<file path="src/rtl/mem_wb_stage.sv">
// mem_wb_stage: MEM/WB pipeline stage.
//   Takes EX/MEM results, performs big-endian word/half/byte loads and stores
//   over a single-outstanding req/ack data-memory bus, and drives the
//   register-file write-back port. The pipeline is stalled while an access
//   is in flight.
//
// Ports:
//   clk_i, n_rst_i            clock, asynchronous active-low reset
//   EXMEM_*_i                 instruction from EX/MEM (held stable while stall_o=1)
//   dmem_req_o/we_o/addr_o/be_o/wdata_o, dmem_rdata_i/ack_i   data-memory bus
//   stall_o                   hold EX/MEM and earlier stages
//   WB_reg_write_address_o/WB_reg_write_data_o/WB_ctrl_reg_write_o
//                             registered register-file write port
//   misalign_o                sticky: a misaligned access was suppressed
//   bus_err_o                 sticky: a bus access timed out
//
// Optional feature: define DMEM_TIMEOUT_EN to abort an access after
// DMEM_TIMEOUT busy cycles without ack. Without it the stage waits forever
// and bus_err_o is tied low.

module mem_wb_stage #(
  parameter int unsigned DMEM_TIMEOUT = 16
) (
  input  logic        clk_i,
  input  logic        n_rst_i,
  input  logic        EXMEM_valid_i,
  input  logic [31:0] EXMEM_alu_result_i,
  input  logic [31:0] EXMEM_b_i,
  input  logic [4:0]  EXMEM_dst_i,
  input  logic [1:0]  EXMEM_ctrl_mem_read_i,
  input  logic [1:0]  EXMEM_ctrl_mem_write_i,
  input  logic        EXMEM_ctrl_reg_write_i,
  input  logic        EXMEM_ctrl_mem_to_reg_i,
  output logic        dmem_req_o,
  output logic        dmem_we_o,
  output logic [31:0] dmem_addr_o,
  output logic [3:0]  dmem_be_o,
  output logic [31:0] dmem_wdata_o,
  input  logic [31:0] dmem_rdata_i,
  input  logic        dmem_ack_i,
  output logic        stall_o,
  output logic [4:0]  WB_reg_write_address_o,
  output logic [31:0] WB_reg_write_data_o,
  output logic        WB_ctrl_reg_write_o,
  output logic        misalign_o,
  output logic        bus_err_o
);

  typedef enum logic {S_IDLE, S_BUSY} state_e;
  typedef enum logic [1:0] {
    SZ_NONE = 2'd0,
    SZ_WORD = 2'd1,
    SZ_HALF = 2'd2,
    SZ_BYTE = 2'd3
  } size_e;

  if (DMEM_TIMEOUT < 1) begin : g_bad_timeout
    $error("DMEM_TIMEOUT must be at least 1");
  end

  state_e      state_q, state_d;

  logic        req_q, we_q;
  logic [31:0] addr_q, wdata_q;
  logic [3:0]  be_q;
  logic [4:0]  wb_addr_q;
  logic [31:0] wb_data_q;
  logic        wb_we_q;
  logic        misalign_q;

  logic        is_store, mem_op, misaligned;
  size_e       size;
  logic [3:0]  be_d;
  logic [31:0] wdata_d;
  logic [31:0] load_data;
  logic        start, done, retire, suppress, timeout;

  // ---------------------------------------------------------------------------
  // Access decode: a nonzero mem_write overrides mem_read.
  // ---------------------------------------------------------------------------
  always_comb begin
    is_store   = (EXMEM_ctrl_mem_write_i != 2'd0);
    size       = is_store ? size_e'(EXMEM_ctrl_mem_write_i)
                          : size_e'(EXMEM_ctrl_mem_read_i);
    mem_op     = EXMEM_valid_i && (size != SZ_NONE);
    misaligned = mem_op && (((size == SZ_WORD) && (EXMEM_alu_result_i[1:0] != 2'b00)) ||
                            ((size == SZ_HALF) && EXMEM_alu_result_i[0]));
  end

  // Big-endian lanes: byte offset 0 lives in bits [31:24].
  always_comb begin
    be_d    = '0;
    wdata_d = '0;
    unique case (size)
      SZ_WORD: begin
        be_d    = 4'b1111;
        wdata_d = EXMEM_b_i;
      end
      SZ_HALF: begin
        be_d    = EXMEM_alu_result_i[1] ? 4'b0011 : 4'b1100;
        wdata_d = {2{EXMEM_b_i[15:0]}};
      end
      SZ_BYTE: begin
        be_d    = 4'b1000 >> EXMEM_alu_result_i[1:0];
        wdata_d = {4{EXMEM_b_i[7:0]}};
      end
      default: ;
    endcase
  end

  // Load extraction uses the live EX/MEM fields: they are held for the whole
  // access, including the ack cycle.
  always_comb begin
    load_data = dmem_rdata_i;
    unique case (size)
      SZ_HALF: begin
        if (EXMEM_alu_result_i[1])
          load_data = {{16{dmem_rdata_i[15]}}, dmem_rdata_i[15:0]};
        else
          load_data = {{16{dmem_rdata_i[31]}}, dmem_rdata_i[31:16]};
      end
      SZ_BYTE: begin
        unique case (EXMEM_alu_result_i[1:0])
          2'd0: load_data = {{24{dmem_rdata_i[31]}}, dmem_rdata_i[31:24]};
          2'd1: load_data = {{24{dmem_rdata_i[23]}}, dmem_rdata_i[23:16]};
          2'd2: load_data = {{24{dmem_rdata_i[15]}}, dmem_rdata_i[15:8]};
          default: load_data = {{24{dmem_rdata_i[7]}}, dmem_rdata_i[7:0]};
        endcase
      end
      default: ;
    endcase
  end

  // ---------------------------------------------------------------------------
  // Optional bus timeout. The counter holds the number of ack-less BUSY cycles
  // already completed; the cycle that would make it reach DMEM_TIMEOUT aborts.
  // ---------------------------------------------------------------------------
`ifdef DMEM_TIMEOUT_EN
  localparam int unsigned CW = $clog2(DMEM_TIMEOUT + 1);
  localparam logic [CW-1:0] TO_LAST = CW'(DMEM_TIMEOUT - 1);

  logic [CW-1:0] wait_cnt_q;
  logic          bus_err_q;

  assign timeout = (state_q == S_BUSY) && !dmem_ack_i && (wait_cnt_q == TO_LAST);

  always_ff @(posedge clk_i or negedge n_rst_i) begin
    if (!n_rst_i) begin
      wait_cnt_q <= '0;
      bus_err_q  <= 1'b0;
    end else begin
      if ((state_q == S_BUSY) && !dmem_ack_i && !timeout)
        wait_cnt_q <= wait_cnt_q + CW'(1);
      else
        wait_cnt_q <= '0;
      if (timeout)
        bus_err_q <= 1'b1;
    end
  end

  assign bus_err_o = bus_err_q;
`else
  assign timeout   = 1'b0;
  assign bus_err_o = 1'b0;
`endif

  // ---------------------------------------------------------------------------
  // FSM next state, stall and retirement.
  // ---------------------------------------------------------------------------
  always_comb begin
    state_d  = state_q;
    start    = 1'b0;
    done     = 1'b0;
    retire   = 1'b0;
    suppress = 1'b0;
    stall_o  = 1'b0;
    unique case (state_q)
      S_IDLE: begin
        start    = mem_op && !misaligned;
        retire   = EXMEM_valid_i && !start;
        suppress = misaligned;
        stall_o  = start;
        if (start)
          state_d = S_BUSY;
      end
      S_BUSY: begin
        // ack wins over a coincident timeout
        done     = dmem_ack_i || timeout;
        retire   = done;
        suppress = !dmem_ack_i;
        stall_o  = !done;
        if (done)
          state_d = S_IDLE;
      end
      default: state_d = S_IDLE;
    endcase
    // The pipeline is being reset anyway; keep every output low meanwhile.
    if (!n_rst_i)
      stall_o = 1'b0;
  end

  always_ff @(posedge clk_i or negedge n_rst_i) begin
    if (!n_rst_i) begin
      state_q    <= S_IDLE;
      req_q      <= 1'b0;
      we_q       <= 1'b0;
      addr_q     <= '0;
      be_q       <= '0;
      wdata_q    <= '0;
      wb_addr_q  <= '0;
      wb_data_q  <= '0;
      wb_we_q    <= 1'b0;
      misalign_q <= 1'b0;
    end else begin
      state_q <= state_d;
      if (start) begin
        req_q   <= 1'b1;
        we_q    <= is_store;
        addr_q  <= {EXMEM_alu_result_i[31:2], 2'b00};
        be_q    <= be_d;
        wdata_q <= wdata_d;
      end else if (done) begin
        req_q <= 1'b0;
      end
      wb_we_q <= retire && !suppress && EXMEM_ctrl_reg_write_i && (EXMEM_dst_i != '0);
      if (retire) begin
        wb_addr_q <= EXMEM_dst_i;
        wb_data_q <= EXMEM_ctrl_mem_to_reg_i ? load_data : EXMEM_alu_result_i;
      end
      if ((state_q == S_IDLE) && misaligned)
        misalign_q <= 1'b1;
    end
  end

  assign dmem_req_o             = req_q;
  assign dmem_we_o              = we_q;
  assign dmem_addr_o            = addr_q;
  assign dmem_be_o              = be_q;
  assign dmem_wdata_o           = wdata_q;
  assign WB_reg_write_address_o = wb_addr_q;
  assign WB_reg_write_data_o    = wb_data_q;
  assign WB_ctrl_reg_write_o    = wb_we_q;
  assign misalign_o             = misalign_q;

endmodule

</file>
<file path="config.mk">
export PLATFORM = ihp-sg13g2
export DESIGN_NAME = mem_wb_stage
export DESIGN_NICKNAME = d
export VERILOG_FILES = /design/src/rtl/mem_wb_stage.sv
export SDC_FILE = /design/constraint.sdc
export NUM_CORES = 1
export LEC_CHECK = 0
export BUFFER_PORTS_ARGS = -buffer_cell sg13g2_buf_4
export CORE_MARGIN = 20
export CORE_UTILIZATION = 55
export CTS_BUF_LIST = sg13g2_buf_8
export DETAILED_ROUTE_END_ITERATION = 8
export MAX_ROUTING_LAYER = Metal4
export PLACE_DENSITY = 0.88
export SYNTH_ARGS = -nofsm -noshare
export SYNTH_HDL_FRONTEND = slang
export SYNTH_SLANG_ARGS = --single-unit
</file>
<file path="constraint.sdc">
create_clock -name clk_i -period 3.9 [get_ports clk_i]
set_clock_uncertainty 0.2 [all_clocks]
set_input_delay 0.78 -clock clk_i [delete_from_list [all_inputs] [get_ports clk_i]]
set_output_delay 0.78 -clock clk_i [all_outputs]
set_load 0.02 [all_outputs]
</file>
# Word-level counts from Yosys, hierarchy flattened
# Cells that the tools add are included.
# word_totals
regBits	108
inputBits	111
out_inout_bits	111
word_cells	57
# op_classes
bitwise	1
muxes	19
n_eq_ne	5
n_shift	1
n_reduce_logical	21
# ops
operator	n
$pmux W32 S3	2
$mux W32	2
$pmux W32 S2	1
$pmux W4 S3	1
$logic_and A1 B1 Y1	10
$pmux W1 S2	4
$reduce_bool A2 Y1	4
$mux W1	7
$eq A2 B2 Y1 const B	3
$reduce_bool A5 Y1	1
$eq A2 B1 Y1 const B	2
$logic_not A1 Y1	4
$mux W4	1
$shr A4 B2 Y4 const A	1
$logic_not A2 Y1	1
$mux W2	1
$logic_or A1 B1 Y1	1
$not A1 Y1	1

# Depth between registers and ports, before layout
# Gate-level depths: netlist (run 1).
# logic_depth
word_depth	14
mapped_depth	9
ltp_nobuf	5

# Worst setup path before layout (run 1)
# No wires, ideal clock.
# synth_timing
kind	input to output
from	input port EXMEM_ctrl_mem_read_i[1]
to	output port stall_o
setup_slack_ps	1348
path_buffers	3
t_required_ps	2920
stages	8
arrival_time_ps	1572
cell_sequence	buf_4 -> nor2b_2 -> a22oi_1 -> nand3_1 -> nand2b_1 -> buf_4 -> buf_8 -> a21oi_1
# synth_via
elab_chain_cells	9
# synth_rtl
item	line	source
start, declared	30	input logic [1:0] EXMEM_ctrl_mem_read_i,
$mux W2 (*)	83	size = is_store ? size_e'(EXMEM_ctrl_mem_write_i)
$eq A2 B1 Y1 / $eq A2 B2 Y1 (equally long branches)	86, 87	
$logic_and A1 B1 Y1 (on tied branches)	86, 87	
$logic_or A1 B1 Y1	86	misaligned = mem_op && (((size == SZ_WORD) && (EXMEM_alu_result_i[1:0] != 2'b00)) ||
$logic_and A1 B1 Y1	86	
$logic_not A1 Y1	179	start = mem_op && !misaligned;
$logic_and A1 B1 Y1 (*)	179	
$pmux W1 S2 (*)	177	unique case (state_q)
$mux W1 (*)	198	if (!n_rst_i)
end, declared	41	output logic stall_o,
# Mark *: on every way between the ends. The rest lies on a longest branch, timed or not.

# Final worst setup path (run 1)
# layout_timing
from	input port EXMEM_ctrl_mem_write_i[0]
to	output port stall_o
# layout_via
elab_chain_cells	10
# layout_rtl
item	line	source
start, declared	31	input logic [1:0] EXMEM_ctrl_mem_write_i,
$reduce_bool A2 Y1	82	is_store = (EXMEM_ctrl_mem_write_i != 2'd0);
$mux W2 (*)	83	
$eq A2 B1 Y1 / $eq A2 B2 Y1 (equally long branches)	86, 87	
$logic_and A1 B1 Y1 (on tied branches)	86, 87	
$logic_or A1 B1 Y1	86	
$logic_and A1 B1 Y1	86	
$logic_not A1 Y1	179	
$logic_and A1 B1 Y1 (*)	179	
$pmux W1 S2 (*)	177	
$mux W1 (*)	198	
# Marked as above.

==> flow_summary_export.csv, run 1 <==
group,metric,value,unit
clocking,clk_latency,220,ps
detailed_routing,drt_iter0_drc,341,
worst_setup_path,arrival,1800,ps
outcome,outcome,"complete, but fails checks",
worst_setup_path,reg2reg_to,"WB_reg_write_data_o[29]",
grt,grt_max_degree,17,
synth,synth_common_cells,"dfrbpq_1, mux2_1, o21ai_1, inv_1, a21oi_1",
detailed_routing,viasPerCell,6.380,
clocking,cts_buffers,17,
sta,drv_fanout,1,
sta,fin_crit_sh,71.20,%
placement,dpl.hpwl,23220,um
cells_and_area,area_growth,32.77,%
detailed_routing,vias,5251,
sta,hold_violations,0,
power,p_seq_share,55.3,%
grt,grt_pass1_vias,5498,
grt,grt_pass1_wl,40820,um
synth,synthCells,569,
synth,yosysTopAreaCell,"dfrbpq_1",
clocking,post-cts-setup-buffers,0,
floorplanning,fp.dieH,178.0,um
floorplanning,die_x,178.0,um
power,clkPwrFrac,15.5,%
placement,placed_area,13490,um2
worst_setup_path,path_common_cell,"buf_4",
outcome,violations,"fanout limit",
worst_setup_path,cp-start-kind,"input port",
sta,worst_pin_slew,507.9,ps
clocking,h-tree-depth,4,
power,p_sw,913.1,uW
detailed_routing,drc,0,
synth,synth_cell_type_count,32,
worst_setup_path,startpoint,"EXMEM_ctrl_mem_write_i[0]",
worst_setup_path,path_buf_inv,3,
cells_and_area,design_area,13910,um2
placement,port_buffers,218,
sta,max-slew-margin-rel,79.74,%
clocking,hold_buffers,0,
worst_setup_path,cp_slowest_cell,"nand2b_1",
sta,post-route-min-period,2777,ps
floorplanning,core_area,18230,um2
power,p_leak,0.3965,uW
synth,synth_area_leaders,"dfrbpq_1, mux2_1, o21ai_1",
cells_and_area,nets,932,
detailed_routing,dr_wl_metal4,1267,um
synth,ys_seq_area_share,50.51,%
detailed_routing,route.metal3.wl,12850,um
worst_setup_path,max_stage_delay,200,ps
sta,rsz0062_at_grt,"false",
floorplanning,die_area,31690,um2
cells_and_area,final_util,76.32,%
power,power_frac_comb,29.2,%
cells_and_area,num_antenna_cells,0,
worst_setup_path,cpLargestDelayFamily,"simple AND/OR/NAND/NOR gates",
worst_hold_path,hold_path_depth,2,
power,ir_drop,0.002926,V
worst_setup_path,cp_cell_sequence,"buf_4 > buf_1 > nor2b_2 > a22oi_1 > nand3_1 > nand2b_1 > a21oi_1 > buf_4",
clocking,cts_tree,"built",
power,p_per_area,270.2,nW/um2
clocking,cts_resized,0,
detailed_routing,dr.pass1.iters,4,
worst_setup_path,reg2regPathDepth,7,
detailed_routing,wl_metal2,13510,um
clocking,cts.sinks,108,
power,p_sw_share,24.30,%
synth,netlist_area,10480,um2
synth,synth_ff_type,"dfrbpq_1",
synth,ys_seq_elements,108,
worst_setup_path,cp.required,2920,ps
sta,drv_slew,0,
sta,fin_setup_tns,0,ps
grt,track_usage,16.17,%
worst_setup_path,rr_startpoint,"state_q",
synth,synth_most_common_cell,"dfrbpq_1",
job,cap_viol_max_count,0,
detailed_routing,post_drt_wl_per_cell,33.57,um
floorplanning,tapCellCount,0,
worst_hold_path,hold_class,"flip-flop to flip-flop",
power,p_int,2845,uW
sta,max_freq,360.1,MHz
floorplanning,pin_count,222,
worst_setup_path,ff2ff_setup_slack,1830,ps
detailed_routing,routed_wl,27630,um
grt,antenna_found_initial,0,
clocking,clk_pin_slew,30,ps
synth,avgSynthCellArea,18.41,um2
synth,netlist.area_leader.share,50.51,%
clocking,cts-root-buf,"buf_8",
synth,yosys_warnings,1,
clocking,clockBufferDepth,2,
floorplanning,std_cell_rows,35,
worst_setup_path,path_depth,8,
worst_setup_path,worstSetupEndpoint,"stall_o",
detailed_routing,ant_nets,0,
placement,gp_congestion,0.7792,
worst_setup_path,crit_type,"input port to primary output",
cells_and_area,drive_above_1_share,29.40,%
grt,grt-ovfl-total,0,
worst_setup_path,setup.worst_path.end_class,"primary output",
worst_setup_path,cp_max_fo,7,
sta,finalSetupViolCount,0,
floorplanning,start_util,57.48,%
final cells by class:
type,count,area (um2)
Sequential cell,108,5291
Fill cell,747,4316
Multi-Input combinational cell,363,4300
Timing Repair Buffer,278,3600
Clock buffer,17,401.0
Inverter,50,274.0
Clock inverter,4,21.77
Tie cell,3,21.77
placed cells by master (no fill, tap or decap), types with 2 or more instances in the layout:
master | synthesis | layout
buf_8 | 12 | 17
mux2_1 | 98 | 98
a21oi_1 | 40 | 40
and2_1 | 9 | 9
inv_1 | 49 | 53
a221oi_1 | 10 | 10
nor4_1 | 7 | 7
nor2b_2 | 2 | 2
buf_4 | 7 | 218
nand3_1 | 17 | 17
nor2b_1 | 11 | 11
buf_1 | 19 | 60
nor2_1 | 7 | 7
o21ai_1 | 50 | 50
dfrbpq_1 | 108 | 108
nand2b_1 | 13 | 13
a21o_1 | 10 | 10
or2_1 | 16 | 16
a22oi_1 | 20 | 20
tielo | 1 | 3
nor3_1 | 17 | 17
nand2_1 | 28 | 28
how the worst min path moves through the flow:
stage | start | to | slack [ps]
floorplan | state_q | state_q | 100
global placement | WB_reg_write_data_o[14] | WB_reg_write_data_o[14] | 80
detailed placement | WB_reg_write_data_o[3] | WB_reg_write_data_o[3] | 90
CTS | WB_reg_write_data_o[3] | WB_reg_write_data_o[3] | 100
global route | WB_reg_write_data_o[11] | WB_reg_write_data_o[11] | 120
finish | WB_reg_write_data_o[3] | WB_reg_write_data_o[3] | 90
kinds of logic (layout without fill, tap and decap cells):
family / Yosys count / in the layout / share of synthesized area [%]
simple gates: 134 / 134 / 11.47
compound gates: 131 / 131 / 12.60
flops: 108 / 108 / 50.51
mux: 98 / 98 / 16.97
buf+inv: 97 / 349 / 8.383
other cells: 1 / 3 / 0.06928
through the flow:
stage | total power, uW | hold WS, ps | setup slack, ps | instances
final | 3759 | 92.99 | 1123 | 823
after floorplan | 2583 | 100.8 | 1348 | 571
after global routing | 3897 | 125.0 | 1040 | 823
after global placement | 3158 | 82.37 | 1090 | 802
after CTS | 3779 | 96.13 | 1135 | 823
after detailed placement | 3192 | 85.94 | 934.2 | 802
worst min-delay path, delay by kind of cell (launching register included):
| kind | cells | cell delay [ps] |
|---|---|---|
| AND/OR/NAND/NOR | 1 | 40 |
| AO/OA/AOI/OAI | 1 | 40 |
| flip-flops | 1 | 180 |
metal layers:
layer / global-route usage (%) / vias up / share of wire [%]
Metal3: 18.82 / 219 / 47
Metal5: - / - / 0
Metal4: 0.4176 / 0 / 4.6
Metal2: 28.48 / 2469 / 49
Metal1: - / 2563 / -
registers in the layout, summed over array words and instances, names as in the netlist:
signal and count:
dmem_wdata_o 32, dmem_req_o 1, WB_ctrl_reg_write_o 1, dmem_addr_o 30, WB_reg_write_data_o 32, dmem_we_o 1
misalign_o 1, dmem_be_o 4, state_q 1, WB_reg_write_address_o 5
power groups by stage:
stage / Combinational, uW / Sequential (uW) / Clock, uW
finish: 1100 / 2080 / 583
global route: 1160 / 2100 / 630
CTS: 1110 / 2080 / 593
detailed placement: 1110 / 2090 / 0
global placement: 1080 / 2080 / 0
floorplan: 349 / 2230 / 0
(Power assumes the default switching activity.)
==> run 2, diff against run 1 <==
--- a/config.mk
+++ b/config.mk
@@ -5,13 +5,14 @@
 export SDC_FILE = /design/constraint.sdc
 export NUM_CORES = 1
 export LEC_CHECK = 0
+export ABC_AREA = 1
 export BUFFER_PORTS_ARGS = -buffer_cell sg13g2_buf_4
 export CORE_MARGIN = 20
-export CORE_UTILIZATION = 55
+export CORE_UTILIZATION = 47
 export CTS_BUF_LIST = sg13g2_buf_8
 export DETAILED_ROUTE_END_ITERATION = 8
 export MAX_ROUTING_LAYER = Metal4
-export PLACE_DENSITY = 0.88
+export PLACE_DENSITY = 0.8
 export SYNTH_ARGS = -nofsm -noshare
 export SYNTH_HDL_FRONTEND = slang
 export SYNTH_SLANG_ARGS = --single-unit
==> constraint.sdc (replaced) <==
create_clock -name clk_i -period 2.4 [get_ports clk_i]
set_clock_uncertainty 0.2 [all_clocks]
set_input_delay 0.48 -clock clk_i [delete_from_list [all_inputs] [get_ports clk_i]]
set_output_delay 0.48 -clock clk_i [all_outputs]
set_load 0.02 [all_outputs]
==> run 2 against run 1 <==
First-iteration DRC count is 3.5% lower. Clock-buffer cell count unchanged. Wire length is 1.8% lower. Utilization down 11 points. Combinational power is 53% higher. Largest power group unchanged. The flow still finishes with violations (fanout limit). Via count is 3.0% higher. Global-route usage shrank 1.8 points. Largest cell class unchanged. Flip-flop and latch count unchanged.
==> flow_summary_export.csv, run 2 <==
group,metric,value,unit
power,p_per_area,432.9,nW/um2
sta,rsz0062_at_grt,"false",
worst_setup_path,setup.worst_path.end_class,"primary output",
synth,ys_seq_elements,108,
sta,fin_crit_sh,91.99,%
synth,avgSynthCellArea,15.06,um2
cells_and_area,drive_above_1_share,27.53,%
clocking,post-cts-setup-buffers,0,
grt,grt_pass1_vias,5585,
placement,placed_area,13350,um2
cells_and_area,nFillCells,1067,
detailed_routing,dr_wl_metal4,933,um
power,p_leak,0.5577,uW
detailed_routing,vias,5409,
clocking,cts_buffers,17,
worst_setup_path,cp_max_fo,8,
synth,synth_ff_type,"dfrbpq_1",
synth,synthCells,672,
clocking,hold_buffers,0,
synth,yosys_warnings,1,
sta,drv_slew,0,
floorplanning,pin_count,222,
worst_setup_path,cp_cell_sequence,"buf_4 > inv_1 > o21ai_1 > nand2_2 > nand2_1 > nand2_2 > nand2_2 > inv_2 > a21oi_1 > nor2b_1 > buf_4",
clocking,clk_pin_slew,30,ps
synth,yosysTopAreaCell,"dfrbpq_1",
grt,antenna_found_initial,0,
synth,synth_area_leaders,"dfrbpq_1, nand2_1, o21ai_1",
power,ir_drop,0.009123,V
grt,grt_pass1_wl,39970,um
floorplanning,die_area,34860,um2
sta,fin_setup_tns,0,ps
floorplanning,std_cell_rows,38,
outcome,violations,"fanout limit",
clocking,clockBufferDepth,2,
clocking,cts_tree,"built",
synth,synth_most_common_cell,"nand2_1",
detailed_routing,drt_iter0_drc,329,
floorplanning,fp.dieH,186.7,um
sta,drv_fanout,1,
detailed_routing,drc,0,
synth,netlist_area,10120,um2
cells_and_area,nets,1046,
worst_hold_path,hold_class,"flip-flop to flip-flop",
worst_setup_path,arrival,1530,ps
cells_and_area,multi_input_area,4104,um2
job,cap_viol_max_count,0,
cells_and_area,layout_commonest_cell,"buf_4",
synth,ys_seq_area_share,52.30,%
detailed_routing,route.metal3.wl,13170,um
detailed_routing,routed_wl,27130,um
placement,gp_congestion,0.7868,
cells_and_area,area_growth,36.10,%
cells_and_area,register_area,5291,um2
sta,worst_pin_slew,430.3,ps
sta,max-slew-margin-rel,82.84,%
detailed_routing,ant_nets,0,
floorplanning,start_util,48.11,%
floorplanning,core_area,21030,um2
sta,max_freq,452.9,MHz
worst_setup_path,cp_slowest_cell,"o21ai_1",
placement,dpl.hpwl,23140,um
clocking,cts_resized,0,
worst_setup_path,max_stage_delay,250,ps
floorplanning,tapCellCount,0,
detailed_routing,wl_metal2,13030,um
clocking,clk_latency,240,ps
clocking,cts-root-buf,"buf_8",
cells_and_area,num_antenna_cells,0,
synth,netlist.area_leader.share,52.30,%
placement,port_buffers,218,
worst_setup_path,reg2regPathDepth,8,
worst_setup_path,ff2ff_setup_slack,780,ps
outcome,outcome,"complete, but fails checks",
worst_setup_path,cpLargestDelayFamily,"simple AND/OR/NAND/NOR gates",
floorplanning,die_x,186.7,um
sta,finalSetupViolCount,0,
synth,synth_cell_type_count,27,
sta,post-route-min-period,2208,ps
worst_setup_path,path_buf_inv,4,
sta,hold_violations,0,
cells_and_area,design_area,13770,um2
grt,track_usage,14.36,%
detailed_routing,viasPerCell,5.773,
detailed_routing,post_drt_wl_per_cell,28.96,um
worst_hold_path,hold_path_depth,2,
worst_setup_path,path_common_cell,"nand2_2",
worst_setup_path,cp.required,1720,ps
worst_setup_path,cp-start-kind,"input port",
clocking,h-tree-depth,4,
worst_setup_path,path_depth,11,
clocking,cts.sinks,108,
worst_setup_path,crit_type,"input port to primary output",
synth,synth_common_cells,"nand2_1, dfrbpq_1, nor2_1, o21ai_1, inv_1",
cells_and_area,layout_common_cells,"buf_4, nand2_1, dfrbpq_1",
grt,grt-ovfl-total,0,
grt,grt_max_degree,17,
detailed_routing,dr.pass1.iters,4,
==> run 2: report_power, final <==
| group | internal [uW] | switching [uW] |
|---|---|---|
| Combinational | 816 | 868 |
| Clock | 522 | 436 |
| Sequential | 3110 | 210 |
| Total | 4450 | 1510 |
==> run 2: cell type report <==
type                       instances  share of cell area (%)
multi-input combinational        472                   29.81
inverter                          47                   1.884
timing repair buffer             286                   26.66
tie                                3                  0.1581
clock buffer                      17                   2.912
clock inverter                     4                  0.1581
sequential                       108                   38.42
==> run 2: per-layer routing <==
metal	vias to the layer above	track usage [%]	share of wire, %
Metal1	2782	-	-
Metal2	2466	24.49	48
Metal3	161	17.39	49
Metal4	0	0.3260	3.4
Metal5	-	-	0
==> run 2: kinds of logic after synthesis <==
family	synth area share (%)
AOI/OAI and AO/OA	9.874
buffers and inverters	7.067
DFF	52.30
muxes	2.870
other	0.07174
and+or+nand+nor	27.82
==> run 2: metrics by stage <==
step	hold WS (ps)	power, uW	util [%]	cells	setup slack (ps)
after floorplan	123.9	4056	-	674	377.9
after global placement	80.94	4984	63.47	916	294.0
after detailed placement	84.41	5030	63.47	916	189.1
after CTS	95.06	5987	65.48	937	182.3
after global routing	103.9	6198	65.48	937	61.03
final	89.11	5960	65.48	937	192.2
==> run 2: worst min-delay path: stages (launching register included) <==
cell and delay (ps):
dfrbpq_1 180, nand2_1 40, o21ai_1 40
==> run 2: worst paths after layout <==
kind                                           from                       to
min                                  dmem_addr_o[5]           dmem_addr_o[5]
min reg2reg                          dmem_addr_o[5]           dmem_addr_o[5]
max                        EXMEM_ctrl_mem_read_i[0]                  stall_o
min in group asynchronous                   n_rst_i         dmem_wdata_o[12]
max reg2reg                                 state_q  WB_reg_write_data_o[26]
max in group asynchronous                   n_rst_i           dmem_addr_o[5]
==> run 3, diff against run 2 <==
--- a/config.mk
+++ b/config.mk
@@ -7,12 +7,12 @@
 export LEC_CHECK = 0
 export ABC_AREA = 1
 export BUFFER_PORTS_ARGS = -buffer_cell sg13g2_buf_4
-export CORE_MARGIN = 20
-export CORE_UTILIZATION = 47
+export CORE_UTILIZATION = 52
 export CTS_BUF_LIST = sg13g2_buf_8
 export DETAILED_ROUTE_END_ITERATION = 8
 export MAX_ROUTING_LAYER = Metal4
-export PLACE_DENSITY = 0.8
+export PLACE_DENSITY = 0.84
+export RECOVER_POWER = 100
 export SYNTH_ARGS = -nofsm -noshare
 export SYNTH_HDL_FRONTEND = slang
 export SYNTH_SLANG_ARGS = --single-unit
==> constraint.sdc (replaced) <==
create_clock -name clk_i -period 2.25 [get_ports clk_i]
set_clock_uncertainty 0.2 [all_clocks]
set_input_delay 0.45 -clock clk_i [delete_from_list [all_inputs] [get_ports clk_i]]
set_output_delay 0.45 -clock clk_i [all_outputs]
set_load 0.02 [all_outputs]
==> run 3 against run 2 <==
Critical path depth stayed put. Sequential share of layout area is 2.3 points higher. The flow still finishes with violations (fanout limit). Non-clock buffer count is 10 higher. Utilization is 3.2 points higher. Global-route usage is 2.0 points higher. Wire length is 0.11% lower. Cell area is 5.5% lower. Flip-flop and latch count stayed put. Via count is 3.4% higher. Setup slack better by 6.1 ps. Clock power is 5% higher. Largest power group unchanged.
==> flow_summary_export.csv, run 3 (same netlist as run 2, synthesis figures left out) <==
group,metric,value,unit
outcome,outcome,"complete, but fails checks",
outcome,violations,"fanout limit",
worst_setup_path,cp_cell_sequence,"buf_4 > inv_1 > a21oi_1 > nand3_1 > nand2_1 > nand2_1 > nand2_2 > inv_2 > a21oi_1 > nor2b_1 > buf_1",
detailed_routing,dr.pass1.iters,4,
power,p_per_area,460.0,nW/um2
cells_and_area,final_util,68.66,%
cells_and_area,num_antenna_cells,0,
floorplanning,fp.dieH,174.5,um
grt,grt_pass1_vias,5652,
sta,finalSetupViolCount,0,
grt,grt_pass1_wl,40700,um
worst_setup_path,max_stage_delay,170,ps
grt,track_usage,16.35,%
worst_setup_path,arrival,1400,ps
sta,fin_setup_tns,0,ps
clocking,h-tree-depth,4,
grt,grt_max_degree,17,
clocking,cts_resized,0,
floorplanning,std_cell_rows,36,
floorplanning,start_util,53.41,%
placement,dpl.hpwl,22910,um
power,p_leak,0.4551,uW
sta,worst_pin_slew,433.0,ps
clocking,clockBufferDepth,2,
sta,drv_fanout,1,
sta,rsz0062_at_grt,"false",
floorplanning,tapCellCount,0,
grt,antenna_found_initial,0,
clocking,post-cts-setup-buffers,0,
cells_and_area,layout_commonest_cell,"nand2_1",
job,cap_viol_max_count,0,
grt,grt-ovfl-total,0,
placement,gp_congestion,0.7877,
floorplanning,core_area,18940,um2
cells_and_area,layout_common_cells,"nand2_1, buf_1, dfrbpq_1, buf_4, nor2_1",
sta,max-slew-margin-rel,82.73,%
worst_setup_path,setup.worst_path.end_class,"primary output",
clocking,cts_buffers,17,
clocking,hold_buffers,0,
worst_setup_path,crit_type,"input port to primary output",
cells_and_area,nFillCells,951,
detailed_routing,routed_wl,27100,um
detailed_routing,viasPerCell,5.907,
floorplanning,die_x,174.5,um
worst_setup_path,cp-start-kind,"input port",
worst_setup_path,cp_slowest_cell,"a21oi_1",
clocking,clk_pin_slew,30,ps
detailed_routing,drc,0,
sta,fin_crit_sh,91.19,%
clocking,cts.sinks,108,
cells_and_area,drive_above_1_share,14.68,%
cells_and_area,nets,1056,
placement,port_buffers,218,
detailed_routing,ant_nets,0,
clocking,cts-root-buf,"buf_8",
clocking,clk_latency,230,ps
worst_hold_path,hold_class,"flip-flop to flip-flop",
sta,drv_slew,0,
power,ir_drop,0.008358,V
detailed_routing,vias,5594,
detailed_routing,drt_iter0_drc,353,
worst_setup_path,cp.required,1600,ps
clocking,cts_tree,"built",
worst_setup_path,cp_max_fo,6,
sta,post-route-min-period,2052,ps
worst_setup_path,ff2ff_setup_slack,620,ps
sta,max_freq,487.4,MHz
cells_and_area,area_growth,28.55,%
detailed_routing,post_drt_wl_per_cell,28.62,um
sta,hold_violations,0,
floorplanning,pin_count,222,
floorplanning,die_area,30450,um2
-- run 3: metrics by stage --
stage                     total power [uW]  worst slack (ps)  instances  cell area (um2)  hold WS, ps
after CTS                             6384             260.3        947            13830        94.04
after global routing                  6227             108.2        947            13010        97.95
final                                 5983             198.3        947            13010        85.58
after global placement                5307             231.6        926            13410        82.89
after floorplan                       4326             287.9        674            10130        123.9
after detailed placement              5370             123.7        926            13410        83.78
-- run 3: metal layers --
metal,wire [um],track usage (%),part of all wire (%),vias to the layer above
Metal5,0,-,0,-
Metal4,966,0,3.6,0
Metal3,12420,18.66,46,199
Metal2,13720,29.66,51,2596
Metal1,-,-,-,2799
-- run 3: area by class of cell --
type | instances | area, um2 | share of cell area [%]
sequential | 108 | 5291 | 40.68
multi-input combinational | 472 | 4081 | 31.38
timing repair buffer | 296 | 2932 | 22.54
clock buffer | 17 | 401.0 | 3.083
inverter | 47 | 257.6 | 1.981
clock inverter | 4 | 21.77 | 0.1674
tie | 3 | 21.77 | 0.1674
-- run 3: final timing paths --
path,to,from,cells past startpoint
setup / recovery,stall_o,EXMEM_ctrl_mem_write_i[1],11
min in group asynchronous,dmem_be_o[1],n_rst_i,1
setup reg to reg,dmem_wdata_o[21],state_q,8
max in group asynchronous,WB_reg_write_address_o[1],n_rst_i,4
hold / removal,dmem_addr_o[16],dmem_addr_o[16],2
hold reg to reg,dmem_addr_o[16],dmem_addr_o[16],2
-- run 3: worst max-delay path, delay by kind of cell --
kind | cells | cell delay [ps]
AND/OR/NAND/NOR | 5 | 400
AO/OA/AOI/OAI | 2 | 260
buffers and inverters | 4 | 310
-- run 3: power breakdown --
group          switching [uW]  total [uW]  internal [uW]
Sequential                199        3510           3310
Combinational             927        1460            531
Clock                     454        1010            556
